==> config.mk <==
export PLATFORM = asap7
export DESIGN_NAME = memory_access_stage
export DESIGN_NICKNAME = d
export VERILOG_FILES = /design/src/rtl/memory_access_stage.sv
export SDC_FILE = /design/constraint.sdc
export NUM_CORES = 1
export LEC_CHECK = 0
export BUFFER_PORTS_ARGS = -buffer_cell BUFx3_ASAP7_75t_R
export CORE_MARGIN = 3
export CORE_UTILIZATION = 53
export CORNER = TC
export CTS_BUF_LIST = BUFx16f_ASAP7_75t_R
export CTS_CLUSTER_SIZE = 30
export DETAILED_ROUTE_END_ITERATION = 10
export PLACE_DENSITY_LB_ADDON = 0.25
export SLEW_MARGIN = 20
export SYNTH_ARGS = -nofsm -noshare
export SYNTH_HDL_FRONTEND = slang
export SYNTH_SLANG_ARGS = --single-unit
==> constraint.sdc <==
# times in ps, capacitances in fF
create_clock -name clk -period 345 [get_ports clk]
set_input_delay 69 -clock clk [delete_from_list [all_inputs] [get_ports clk]]
set_output_delay 69 -clock clk [all_outputs]
set_load 1 [all_outputs]
==> src/rtl/memory_access_stage.sv <==
// memory_access_stage: pipeline MEM stage issuing req/ack data memory accesses with
// load formatting, upstream stall and access timeout.
module memory_access_stage #(
  parameter int TIMEOUT_CYCLES = 15
) (
  input  logic        clk,
  input  logic        reset,
  input  logic        valid_in,
  input  logic        load_in,
  input  logic        store_in,
  input  logic        byte_in,
  input  logic [31:0] addr_in,
  input  logic [31:0] alu_result_in,
  input  logic [31:0] store_data_in,
  input  logic [3:0]  rd_in,
  input  logic        link_in,
  input  logic        writeback_enable_in,
  input  logic [3:0]  cpsr_status_in,
  output logic        stall_out,
  output logic        mem_req,
  output logic        mem_we,
  output logic [31:0] mem_addr,
  output logic [31:0] mem_wdata,
  output logic [3:0]  mem_wstrb,
  input  logic        mem_ack,
  input  logic [31:0] mem_rdata,
  output logic        valid_out,
  output logic [31:0] data_out,
  output logic [3:0]  rd_out,
  output logic        link_out,
  output logic        writeback_enable_out,
  output logic [3:0]  cpsr_status_out,
  output logic        mem_fault_out
);
  typedef enum logic {IDLE, ACCESS} state_t;
  state_t      state;
  logic [7:0]  cnt;
  logic        op_load, op_byte, op_link, op_wb;
  logic [1:0]  op_lo;
  logic [31:0] op_alu, rot, load_data;
  logic [3:0]  op_rd, op_cpsr;
  logic        is_mem, timeout;
  always_comb begin
    is_mem    = valid_in && (load_in || store_in);
    timeout   = cnt == 8'(TIMEOUT_CYCLES - 1);
    stall_out = state == IDLE ? is_mem : !mem_ack && !timeout;
    rot       = 32'({mem_rdata, mem_rdata} >> {op_lo, 3'b000});
    load_data = op_byte ? {24'b0, rot[7:0]} : rot;
  end
  always_ff @(posedge clk) begin
    if (reset) begin
      state <= IDLE;
      cnt <= '0;
      mem_req <= 1'b0;
      mem_we <= 1'b0;
      mem_addr <= '0;
      mem_wdata <= '0;
      mem_wstrb <= '0;
      valid_out <= 1'b0;
      data_out <= '0;
      rd_out <= '0;
      link_out <= 1'b0;
      writeback_enable_out <= 1'b0;
      cpsr_status_out <= '0;
      mem_fault_out <= 1'b0;
      op_load <= 1'b0;
      op_byte <= 1'b0;
      op_lo <= '0;
      op_alu <= '0;
      op_rd <= '0;
      op_link <= 1'b0;
      op_wb <= 1'b0;
      op_cpsr <= '0;
    end else begin
      mem_fault_out <= 1'b0;
      if (state == IDLE) begin
        if (!valid_in) begin
          valid_out <= 1'b0;
          writeback_enable_out <= 1'b0;
        end else if (!is_mem) begin
          valid_out <= 1'b1;
          data_out <= alu_result_in;
          rd_out <= rd_in;
          link_out <= link_in;
          writeback_enable_out <= writeback_enable_in;
          cpsr_status_out <= cpsr_status_in;
        end else begin
          state <= ACCESS;
          cnt <= '0;
          valid_out <= 1'b0;
          writeback_enable_out <= 1'b0;
          op_load <= load_in;
          op_byte <= byte_in;
          op_lo <= addr_in[1:0];
          op_alu <= alu_result_in;
          op_rd <= rd_in;
          op_link <= link_in;
          op_wb <= writeback_enable_in;
          op_cpsr <= cpsr_status_in;
          mem_req <= 1'b1;
          mem_we <= !load_in;
          mem_addr <= {addr_in[31:2], 2'b00};
          mem_wdata <= byte_in ? {4{store_data_in[7:0]}} : store_data_in;
          mem_wstrb <= load_in ? 4'b0000 : byte_in ? 4'b0001 << addr_in[1:0] : 4'b1111;
        end
      end else if (mem_ack || timeout) begin
        state <= IDLE;
        mem_req <= 1'b0;
        valid_out <= 1'b1;
        rd_out <= op_rd;
        link_out <= op_link;
        cpsr_status_out <= op_cpsr;
        writeback_enable_out <= mem_ack && op_load && op_wb;
        mem_fault_out <= !mem_ack;
        if (mem_ack) data_out <= op_load ? load_data : op_alu;
      end else begin
        cnt <= cnt + 8'd1;
      end
    end
  end
endmodule

==> metrics.cfg, run 1 <==
[sta]
setup_viol=0
finalCritPeriodShare_pct=90.72
hold_viol_final=0
finalSetupTns_ps=0
drv_slew=0
holdWs_ps=31.01
clock_skew_ps=15.81
timing.fmax_mhz=3195
rsz0062_at_grt=false
maxSlewHeadroom_pct=45.43
min_period_ps=313.0
worst_pin_slew_ps=174.6

[finish]
fin_nets=1377
fin_area_um2=156.4
multi_input_area_um2=64.91
antenna_cells=0
syn_to_final_growth_pct=22.32
ff_latch_area_um2=48.71
drive_above_1_share_pct=49.32
fill_cells=1220
layout.cells.non_filler=1357

[pwr]
p_sw_share_pct=27.79
pwr-share-seq_pct=39.4
p_int_mw=1.214
pwr_density_cell_nw_per_um2=10750
pwr-share-comb_pct=21.6
clock_power_share_pct=39.0
leakage_nw=144.3
p_switching_mw=0.4671
power_mw=1.681
peakVddDrop_mv=6.004

[worst_setup_path]
cp_max_fo=5
r2r_setup_slack_ps=40
arrival_ps=244
reg2reg_depth=4
cp_data_required_time_ps=276
crit_path_top_delay_cell=DFFHQNx1
rr_startpoint=op_lo[0]$_SDFFE_PP0P_
crit_buf_inv=1
endpoint_kind=output pin
cpPeakStageDelay_ps=64
reg2reg_to=data_out[8]$_SDFFE_PP0P_
path_cells=AND2x2 -> AND5x2 -> OAI21x1 -> BUFx3
startpoint_type=register
worstSetupPathType=reg -> out
crit_family=simple AND/OR/NAND/NOR gates

[synth]
synthDistinctLibCells=34
yosys.area.top_type=DFFHQNx1
netlist.area_leader.share_pct=38.08
yosys_register_bits=167
avgSynthCellArea_um2=0.1247
synth_area_leaders=DFFHQNx1 38%, OA211x2 14%, AO21x1 7.0%
synth-seq-area-share_pct=38.08
netlist_area_um2=127.9
synthesis.instances=1026
ys.warnings.count=1

[clock_tree]
ctsHoldBuffers=0
cts_inserted_buffers=17
htreeDepth=4
cts_resized=0
cts_root_buf=BUFx16f
clock_latency_ps=68
clockBufferDepth=2
clock-sinks=167
clk_pin_slew_ps=19
postCtsSetupBuffers=0
cts_tree=done

[drt]
vias=10090
drt-vias-per-instance=7.436
drtIter0Drc=263
drc=0
wl_per_cell_um=2.690
drtPass1Iterations=4
ant_nets=0
wirelength_um=3650

[placement]
port_buffers=257
dp_cells=1324
hpwl_um=2749
gp_congestion=0.5950
placed_area_um2=148.6

[grt]
grt_max_degree=71
grt_pass1_vias=9189
grt_use_total_pct=9.201
grt.overflow.total=0
grt_pass1_wl_um=5322

[die]
core_area_um2=234.3
die_w_um=21.53
placementRows=56
start_util_pct=54.58
die_h_um=21.53
io_pins=260
dieArea_um2=463.7

[run_status]
status=complete, no violations

[flow_run]
maxCapViolCount=0

[min_path]
hold_start=store_data_in[7]
holdCritPathClass=in -> reg
hold-path-endpoint=mem_wdata[7]$_SDFFE_PP0P_
whs_path_depth=2

==> cell families (layout without fill, tap and decap cells) <==
kind of cell,count (synthesis),count (layout),synth area share (%)
AO/OA/AOI/OAI,350,350,32.20
AND/OR/NAND/NOR,258,258,18.42
buffers and inverters,249,467,11.14
flip-flops,167,167,38.08
other,1,2,0.03420
XOR/XNOR,1,1,0.1254
==> area by class of cell <==
class | count | area share [%]
repair buffers | 280 | 15.88
inverters | 155 | 4.380
well taps | 112 | 2.088
multi-input cells | 609 | 41.49
clock buffers | 18 | 3.691
flip-flops and latches | 167 | 31.14
clock inverters | 14 | 1.277
tie cells | 2 | 0.05592
==> Yosys cell counts <==
cell type,n
OR4x1,1
OAI21x1,7
OR2x2,68
AO211x2,8
AND2x2,52
BUFx6f,1
AOI21x1,2
OR3x1,5
XOR2x2,1
NOR3x1,1
INVx3,1
AO21x2,1
AOI22x1,27
OR5x1,2
OAI22x1,4
AOI211x1,28
INVx1,152
AND2x4,1
BUFx2,70
AO21x1,102
AND4x1,38
BUFx4f,5
INVx2,2
BUFx3,18
OA211x2,151
DFFHQNx1,167
OA21x2,14
AND5x1,1
TIELOx1,1
AO22x1,6
NAND2x1,53
AND5x2,1
NOR2x1,27
AND3x1,8
==> flip-flops by register name (all words and copies together) (netlist names), 8 cells and up <==
name / cells
cnt: 8
mem_addr: 30
data_out: 32
mem_wdata: 32
op_alu: 32
==> power by group through the flow <==
stage                     clock (mW)  sequential, mW  combinational (mW)
after CTS                      0.659           0.663               0.365
after floorplan                    0           0.673               0.258
after global routing           0.678           0.664               0.381
after global placement             0           0.678               0.361
final                          0.656           0.662               0.363
after detailed placement           0           0.678               0.363
==> placed cells by master (no fill, tap or decap), drive strengths merged <==
| cell type | count |
|---|---|
| OR2 | 68 |
| AOI21 | 2 |
| OAI22 | 4 |
| NOR2 | 27 |
| XOR2 | 1 |
| DFFHQN | 167 |
| AO22 | 6 |
| TIELO | 2 |
| OA211 | 151 |
| AND5 | 2 |
| INV | 166 |
| AO21 | 103 |
| OA21 | 14 |
| BUF | 298 |
| AND4 | 38 |
| CKINVDC | 3 |
| OAI21 | 7 |
| OR3 | 5 |
| NOR3 | 1 |
| AND3 | 8 |
| NAND2 | 53 |
| OR5 | 2 |
| AOI22 | 27 |
| OR4 | 1 |
| AOI211 | 28 |
| AO211 | 8 |
| AND2 | 53 |
==> stage by stage <==
step | util (%) | worst slack [ps]
after floorplan | - | 110.5
after global placement | 63.41 | 69.35
after detailed placement | 63.41 | 62.09
after CTS | 66.72 | 8.391
after global routing | 66.76 | 21.67
final | 66.76 | 32.00
==> how the worst max path moves through the flow <==
stage	start	to	slack, ps	depth (start not counted)
final	cnt[4]$_SDFFE_PP0P_	stall_out	32	4
after global routing	cnt[4]$_SDFFE_PP0P_	stall_out	22	4
after CTS	cnt[3]$_SDFFE_PP0P_	stall_out	8	4
after detailed placement	op_lo[0]$_SDFFE_PP0P_	data_out[4]$_SDFFE_PP0P_	62	4
after global placement	op_lo[0]$_SDFFE_PP0P_	data_out[4]$_SDFFE_PP0P_	69	4
after floorplan	valid_in	cnt[7]$_SDFFE_PP0P_	110	5
==> routing by layer <==
metal | GRT usage [%] | wire length (µm) | up-vias | part of all wire, %
M1 | - | - | 3927 | -
M2 | 18.60 | 1157 | 5167 | 32
M3 | 16.01 | 1530 | 797 | 42
M4 | 5.915 | 636 | 192 | 17
M5 | 5.131 | 324 | 8 | 8.9
M6 | 0 | 0 | 0 | 0
M7 | 0 | 0 | - | 0
No activity file was read; power rests on OpenSTA's default activity.
==> run 2, diff against run 1 <==
GPL_TIMING_DRIVEN = 0   (was default)
clock period = 326 ps   (was 345 ps; I/O delays follow)
==> metrics.cfg, run 2 (same netlist as run 1, synthesis figures left out) <==
[clock_tree]
clock_latency_ps=61  ; -7 ps
ctsHoldBuffers=0  ; unchanged
cts_root_buf=BUFx16f
clockBufferDepth=2  ; unchanged
cts_inserted_buffers=17  ; unchanged
htreeDepth=4  ; unchanged
clk_pin_slew_ps=17  ; -2 ps
cts_tree=done
clock-sinks=167  ; unchanged

[finish]
syn_to_final_growth_pct=26.36
antenna_cells=0  ; unchanged
drive_above_1_share_pct=51.93  ; +2.6 points
fin_nets=1451  ; +5.4%
most-common-layout-cells=277 x BUFx3, 167 x DFFHQNx1, 153 x INVx1
fill_cells=1261  ; +3.4%
fin_area_um2=161.6  ; +3.3%
fin_util_pct=68.96  ; +2.2 points
final_common_cell=BUFx3
reg_top3=data_out (32), mem_wdata (32), op_alu (32)
layout.cells.non_filler=1431  ; +5.5%

[pwr]
pwr_density_cell_nw_per_um2=11160  ; +3.8%
p_sw_share_pct=27.22  ; -0.57 points
pwr-share-comb_pct=22.7  ; +1.1 points
peakVddDrop_mv=6.766  ; +13%
leakage_nw=150.6  ; +4.4%
pwr-share-seq_pct=38.7  ; -0.7 points
p_int_mw=1.312  ; +8.1%
p_switching_mw=0.4907  ; +5.1%
power_mw=1.803  ; +7.2%
clock_power_share_pct=38.6  ; -0.4 points

[drt]
wirelength_m2_um=1306  ; +13%
drtIter0Drc=402  ; +53%
wl_per_cell_um=2.736  ; +1.7%
wirelength_um=3915  ; +7.3%
drc=0  ; unchanged
wl_m4_um=653  ; +2.7%
ant_nets=0  ; unchanged
drt-vias-per-instance=7.296  ; -1.9%
m3WireLength_um=1608  ; +5.1%
vias=10440  ; +3.5%
drtPass1Iterations=4  ; unchanged

[worst_setup_path]
arrival_ps=251  ; +7 ps
cpPeakStageDelay_ps=55  ; -10 ps
path_cells=BUFx6f -> AND2x4 -> OAI21x1 -> BUFx6f -> OAI21x1 -> BUFx3
r2r_setup_slack_ps=70  ; +30 ps
endpoint_kind=output pin
worstSetupEndpoint=stall_out
worstSetupPathType=reg -> out
cp_data_required_time_ps=261  ; -15 ps
rr_startpoint=op_load$_SDFFE_PP0P_
startpoint_type=register
reg2reg_to=data_out[26]$_SDFFE_PP0P_
cp_max_fo=10  ; +5
cp-startpoint=state$_SDFF_PP0_
reg2reg_depth=6  ; +2
crit_path_top_delay_cell=DFFHQNx1

[die]
die_w_um=21.53  ; unchanged
io_pins=260  ; unchanged
dieArea_um2=463.7  ; unchanged
die_h_um=21.53  ; unchanged
start_util_pct=54.58  ; unchanged
placementRows=56  ; unchanged
core_area_um2=234.3  ; unchanged

[sta]
finalSetupTns_ps=0  ; unchanged
holdWs_ps=33.98  ; +2.973 ps
setup_viol=0  ; unchanged
hold_viol_final=0  ; unchanged
layout_setup_ws_ps=10.20  ; -21.80 ps
finalCritPeriodShare_pct=96.87
rsz0062_at_grt=false
timing.fmax_mhz=3167
min_period_ps=315.8
worst_pin_slew_ps=71.18  ; -103.4 ps
maxSlewHeadroom_pct=77.76  ; +32 points
clock_skew_ps=5.070  ; -10.74 ps
drv_slew=0  ; unchanged

[placement]
port_buffers=256  ; -0.39%
placed_area_um2=153.6  ; +3.4%
pre_cts_ws_ps=42.08  ; -20.01 ps
dp_cells=1395  ; +5.4%
gp_congestion=0.5986  ; +0.61%
hpwl_um=3112  ; +13%

[grt]
grt_use_total_pct=9.821  ; +0.62 points
grt_pass1_vias=9500  ; +3.4%
grt_max_degree=17  ; -76%
grt_pass1_wl_um=5631  ; +5.8%
grt.overflow.total=0  ; unchanged

[run_status]
status=complete, no violations

[flow_run]
maxCapViolCount=0  ; unchanged

[min_path]
holdCritPathClass=in -> reg

## run 2: cell types whose count changed in the layout (fill, tap and decap cells not counted), moves of 2 or more
cell,previous run,this run
BUFx2,0,70
BUFx3,274,277
BUFx4f,0,5
BUFx6f,6,2
INVx1,151,153
## run 2: how the worst min path moves through the flow
stage / startpoint / end / slack, ps / cells past startpoint
4_1_cts: addr_in[0] / mem_wstrb[0]$_SDFFE_PP0P_ / 31 / 3
2_1_floorplan: mem_wstrb[0]$_SDFFE_PP0P_ / mem_wstrb[0]$_SDFFE_PP0P_ / 50 / 1
5_1_grt: store_data_in[1] / mem_wdata[1]$_SDFFE_PP0P_ / 32 / 2
3_3_place_gp: mem_wstrb[3]$_SDFFE_PP0P_ / mem_wstrb[3]$_SDFFE_PP0P_ / 52 / 1
6_report: store_data_in[0] / mem_wdata[0]$_SDFFE_PP0P_ / 34 / 2
3_5_place_dp: mem_wstrb[2]$_SDFFE_PP0P_ / mem_wstrb[2]$_SDFFE_PP0P_ / 52 / 1
## run 2: repair_timing
action / CTS / global route
pin swaps: 0 / 0
setup buffers: 0 / 4
endpoints found under the hold margin: 0 / 0
endpoints found under the setup margin: 1 / 1
resized for setup: 2 / 0
## run 2: power groups by stage
stage | Clock [mW] | Combinational (mW) | Sequential [mW]
6_report | 0.696 | 0.409 | 0.699
5_1_grt | 0.717 | 0.428 | 0.700
4_1_cts | 0.698 | 0.408 | 0.699
3_5_place_dp | 0 | 0.406 | 0.714
3_3_place_gp | 0 | 0.403 | 0.715
2_1_floorplan | 0 | 0.273 | 0.712
## run 2: metal layers
layer	up-vias	share of wire, %	GRT usage (%)
M1	4075	-	-
M2	5411	33	20.25
M3	755	41	16.94
M4	196	17	6.234
M5	4	8.8	5.311
M6	0	0	0
M7	-	0	0
## run 2: area by class of cell
cell class / instances / area, µm² / share of cell area, %
repair buffers: 260 / 22.74 / 14.07
tie cells: 2 / 0.08748 / 0.05413
flip-flops and latches: 167 / 48.70 / 30.13
well taps: 112 / 3.266 / 2.021
inverters: 155 / 6.838 / 4.231
clock buffers: 19 / 6.094 / 3.771
clock inverters: 13 / 1.502 / 0.9293
plain buffers: 94 / 7.465 / 4.619
multi-input cells: 609 / 64.91 / 40.17
## run 2: critical path, delay by kind of cell (launching register included)
family,cells,cell delay [ps]
DFF,1,55
and+or+nand+nor,1,24
buffers and inverters,3,78
AOI/OAI and AO/OA,2,33
==> run 3, diff against run 2 <==
CTS_BUF_LIST = default   (was BUFx16f_ASAP7_75t_R)
HOLD_SLACK_MARGIN = 15.0   (was default)
==> metrics.cfg, run 3 (same netlist as run 1, synthesis figures left out) <==
[finish]
reg_top3=data_out (32), mem_wdata (32), op_alu (32)
syn_to_final_growth_pct=30.52
fin_nets=1542  ; +6.3%
most-common-layout-cells=287 x BUFx3, 167 x DFFHQNx1, 153 x BUFx2
fin_area_um2=166.9  ; +3.3%
final_common_cell=BUFx3
drive_above_1_share_pct=55.11  ; +3.2 points
fill_cells=1225  ; -2.9%
antenna_cells=0  ; unchanged
fin_util_pct=71.24  ; +2.3 points

[clock_tree]
clk_pin_slew_ps=17  ; about the same
cts_tree=done
clockBufferDepth=2  ; unchanged
clock-sinks=167  ; unchanged
clock_latency_ps=86  ; +25 ps
cts_inserted_buffers=17  ; unchanged
htreeDepth=4  ; unchanged
cts_root_buf=BUFx4

[die]
core_area_um2=234.3  ; unchanged
die_w_um=21.53  ; unchanged
dieArea_um2=463.7  ; unchanged
io_pins=260  ; unchanged
die_h_um=21.53  ; unchanged
placementRows=56  ; unchanged
start_util_pct=54.58  ; unchanged

[pwr]
pwr_density_cell_nw_per_um2=10230  ; -8.3%
leakage_nw=155.4  ; +3.2%
peakVddDrop_mv=4.185  ; -38%

[grt]
grt.overflow.total=0  ; unchanged
grt_pass1_wl_um=5808  ; +3.1%
grt_use_total_pct=10.06  ; +0.24 points
grt_max_degree=17  ; unchanged
grt_pass1_vias=9948  ; +4.7%

[worst_setup_path]
cp_data_required_time_ps=261  ; about the same
startpoint_type=register
cp_max_fo=7  ; -3
arrival_ps=249  ; -2 ps
crit_path_frequent_cell=BUFx3
worstSetupPathType=reg -> out
cpPeakStageDelay_ps=50  ; -4 ps
r2r_setup_slack_ps=53  ; -17 ps
crit_path_top_delay_cell=DFFHQNx1
endpoint_kind=output pin
path_cells=BUFx3 -> AND5x2 -> OAI21x1 -> BUFx3

[drt]
wirelength_m2_um=1353  ; +3.6%
drtPass1Iterations=4  ; unchanged
drt-vias-per-instance=7.248  ; -0.67%
wl_m4_um=638  ; -2.3%
wl_per_cell_um=2.633  ; -3.8%
drc=0  ; unchanged
drtIter0Drc=314  ; -22%
m3WireLength_um=1686  ; +4.9%
ant_nets=0  ; unchanged
wirelength_um=4007  ; +2.3%
vias=11030  ; +5.7%

[sta]
hold_viol_final=0  ; unchanged
finalSetupTns_ps=0  ; unchanged
holdWs_ps=19.44  ; -14.55 ps
min_period_ps=314.3  ; -1.526 ps
drv_slew=0  ; unchanged
rsz0062_at_grt=false
worst_pin_slew_ps=71.30  ; +0.1241 ps
finalCritPeriodShare_pct=96.40  ; -0.47 points
clock_skew_ps=5.688  ; +0.6180 ps
timing.fmax_mhz=3182  ; +0.49%
maxSlewHeadroom_pct=77.72  ; about the same
setup_viol=0  ; unchanged

[placement]
port_buffers=256  ; unchanged
hpwl_um=3112  ; unchanged
placed_area_um2=153.6  ; unchanged
gp_congestion=0.5986  ; unchanged

[min_path]
holdCritPathClass=in -> reg

[run_status]
status=complete, no violations

[flow_run]
maxCapViolCount=0  ; unchanged

run 3: final cells by class:
cell class                      instances  area [µm²]  area share [%]
Buffer                                 93       7.334           4.393
Clock buffer                           23       4.928           2.952
Clock inverter                          9       1.283          0.7686
Inverter                              155       6.838           4.096
Multi-Input combinational cell        609       64.91           38.89
Sequential cell                       167       48.70           29.17
Tap cell                              112       3.266           1.957
Tie cell                                2     0.08748         0.05241
Timing Repair Buffer                  352       29.58           17.72
run 3: path summary, 6_finish.rpt:
kind,from,end,cells past startpoint
min,writeback_enable_in,writeback_enable_out$_SDFFE_PP0P_,4
min reg2reg,mem_wstrb[3]$_SDFFE_PP0P_,mem_wstrb[3]$_SDFFE_PP0P_,1
max,cnt[0]$_SDFFE_PP0P_,stall_out,4
max reg2reg,state$_SDFF_PP0_,op_alu[11]$_SDFFE_PP0P_,8
run 3: where the power goes:
group	internal [mW]	switching (mW)	leakage, nW
Clock	0.332	0.253	8.50
Combinational	0.234	0.193	109
Sequential	0.670	0.0236	37.6
Total	1.24	0.470	155
run 3: per-layer routing:
metal / part of all wire, % / global-route usage [%] / up-vias
M4: 16 / 5.563 / 202
M3: 42 / 17.90 / 825
M6: 0 / 0 / 0
M1: - / - / 4257
M7: 0 / 0 / -
M5: 8.2 / 5.140 / 2
M2: 34 / 21.12 / 5745
run 3: critical path: cells and delay by family, from the launching register on:
family	cells	cell delay, ps
AO/OA/AOI/OAI	1	16
buffers and inverters	2	49
flip-flops	1	50
AND/OR/NAND/NOR	1	49
run 3: stage by stage:
step	instances	power [mW]	worst slack (ps)
finish	1522	1.707	11.73
global placement	1395	1.118	41.81
detailed placement	1395	1.121	42.08
floorplan	1027	0.9850	94.86
global route	1522	1.747	0.8736
CTS	1517	1.710	0.8525
run 3: what timing repair did:
item / CTS / global route
setup endpoints to repair: 1 / 1
setup buffers: 8 / 5
endpoints found under the hold margin: 82 / 1
hold buffers: 82 / 1
resized for setup: 2 / 1
pin swaps: 0 / 1
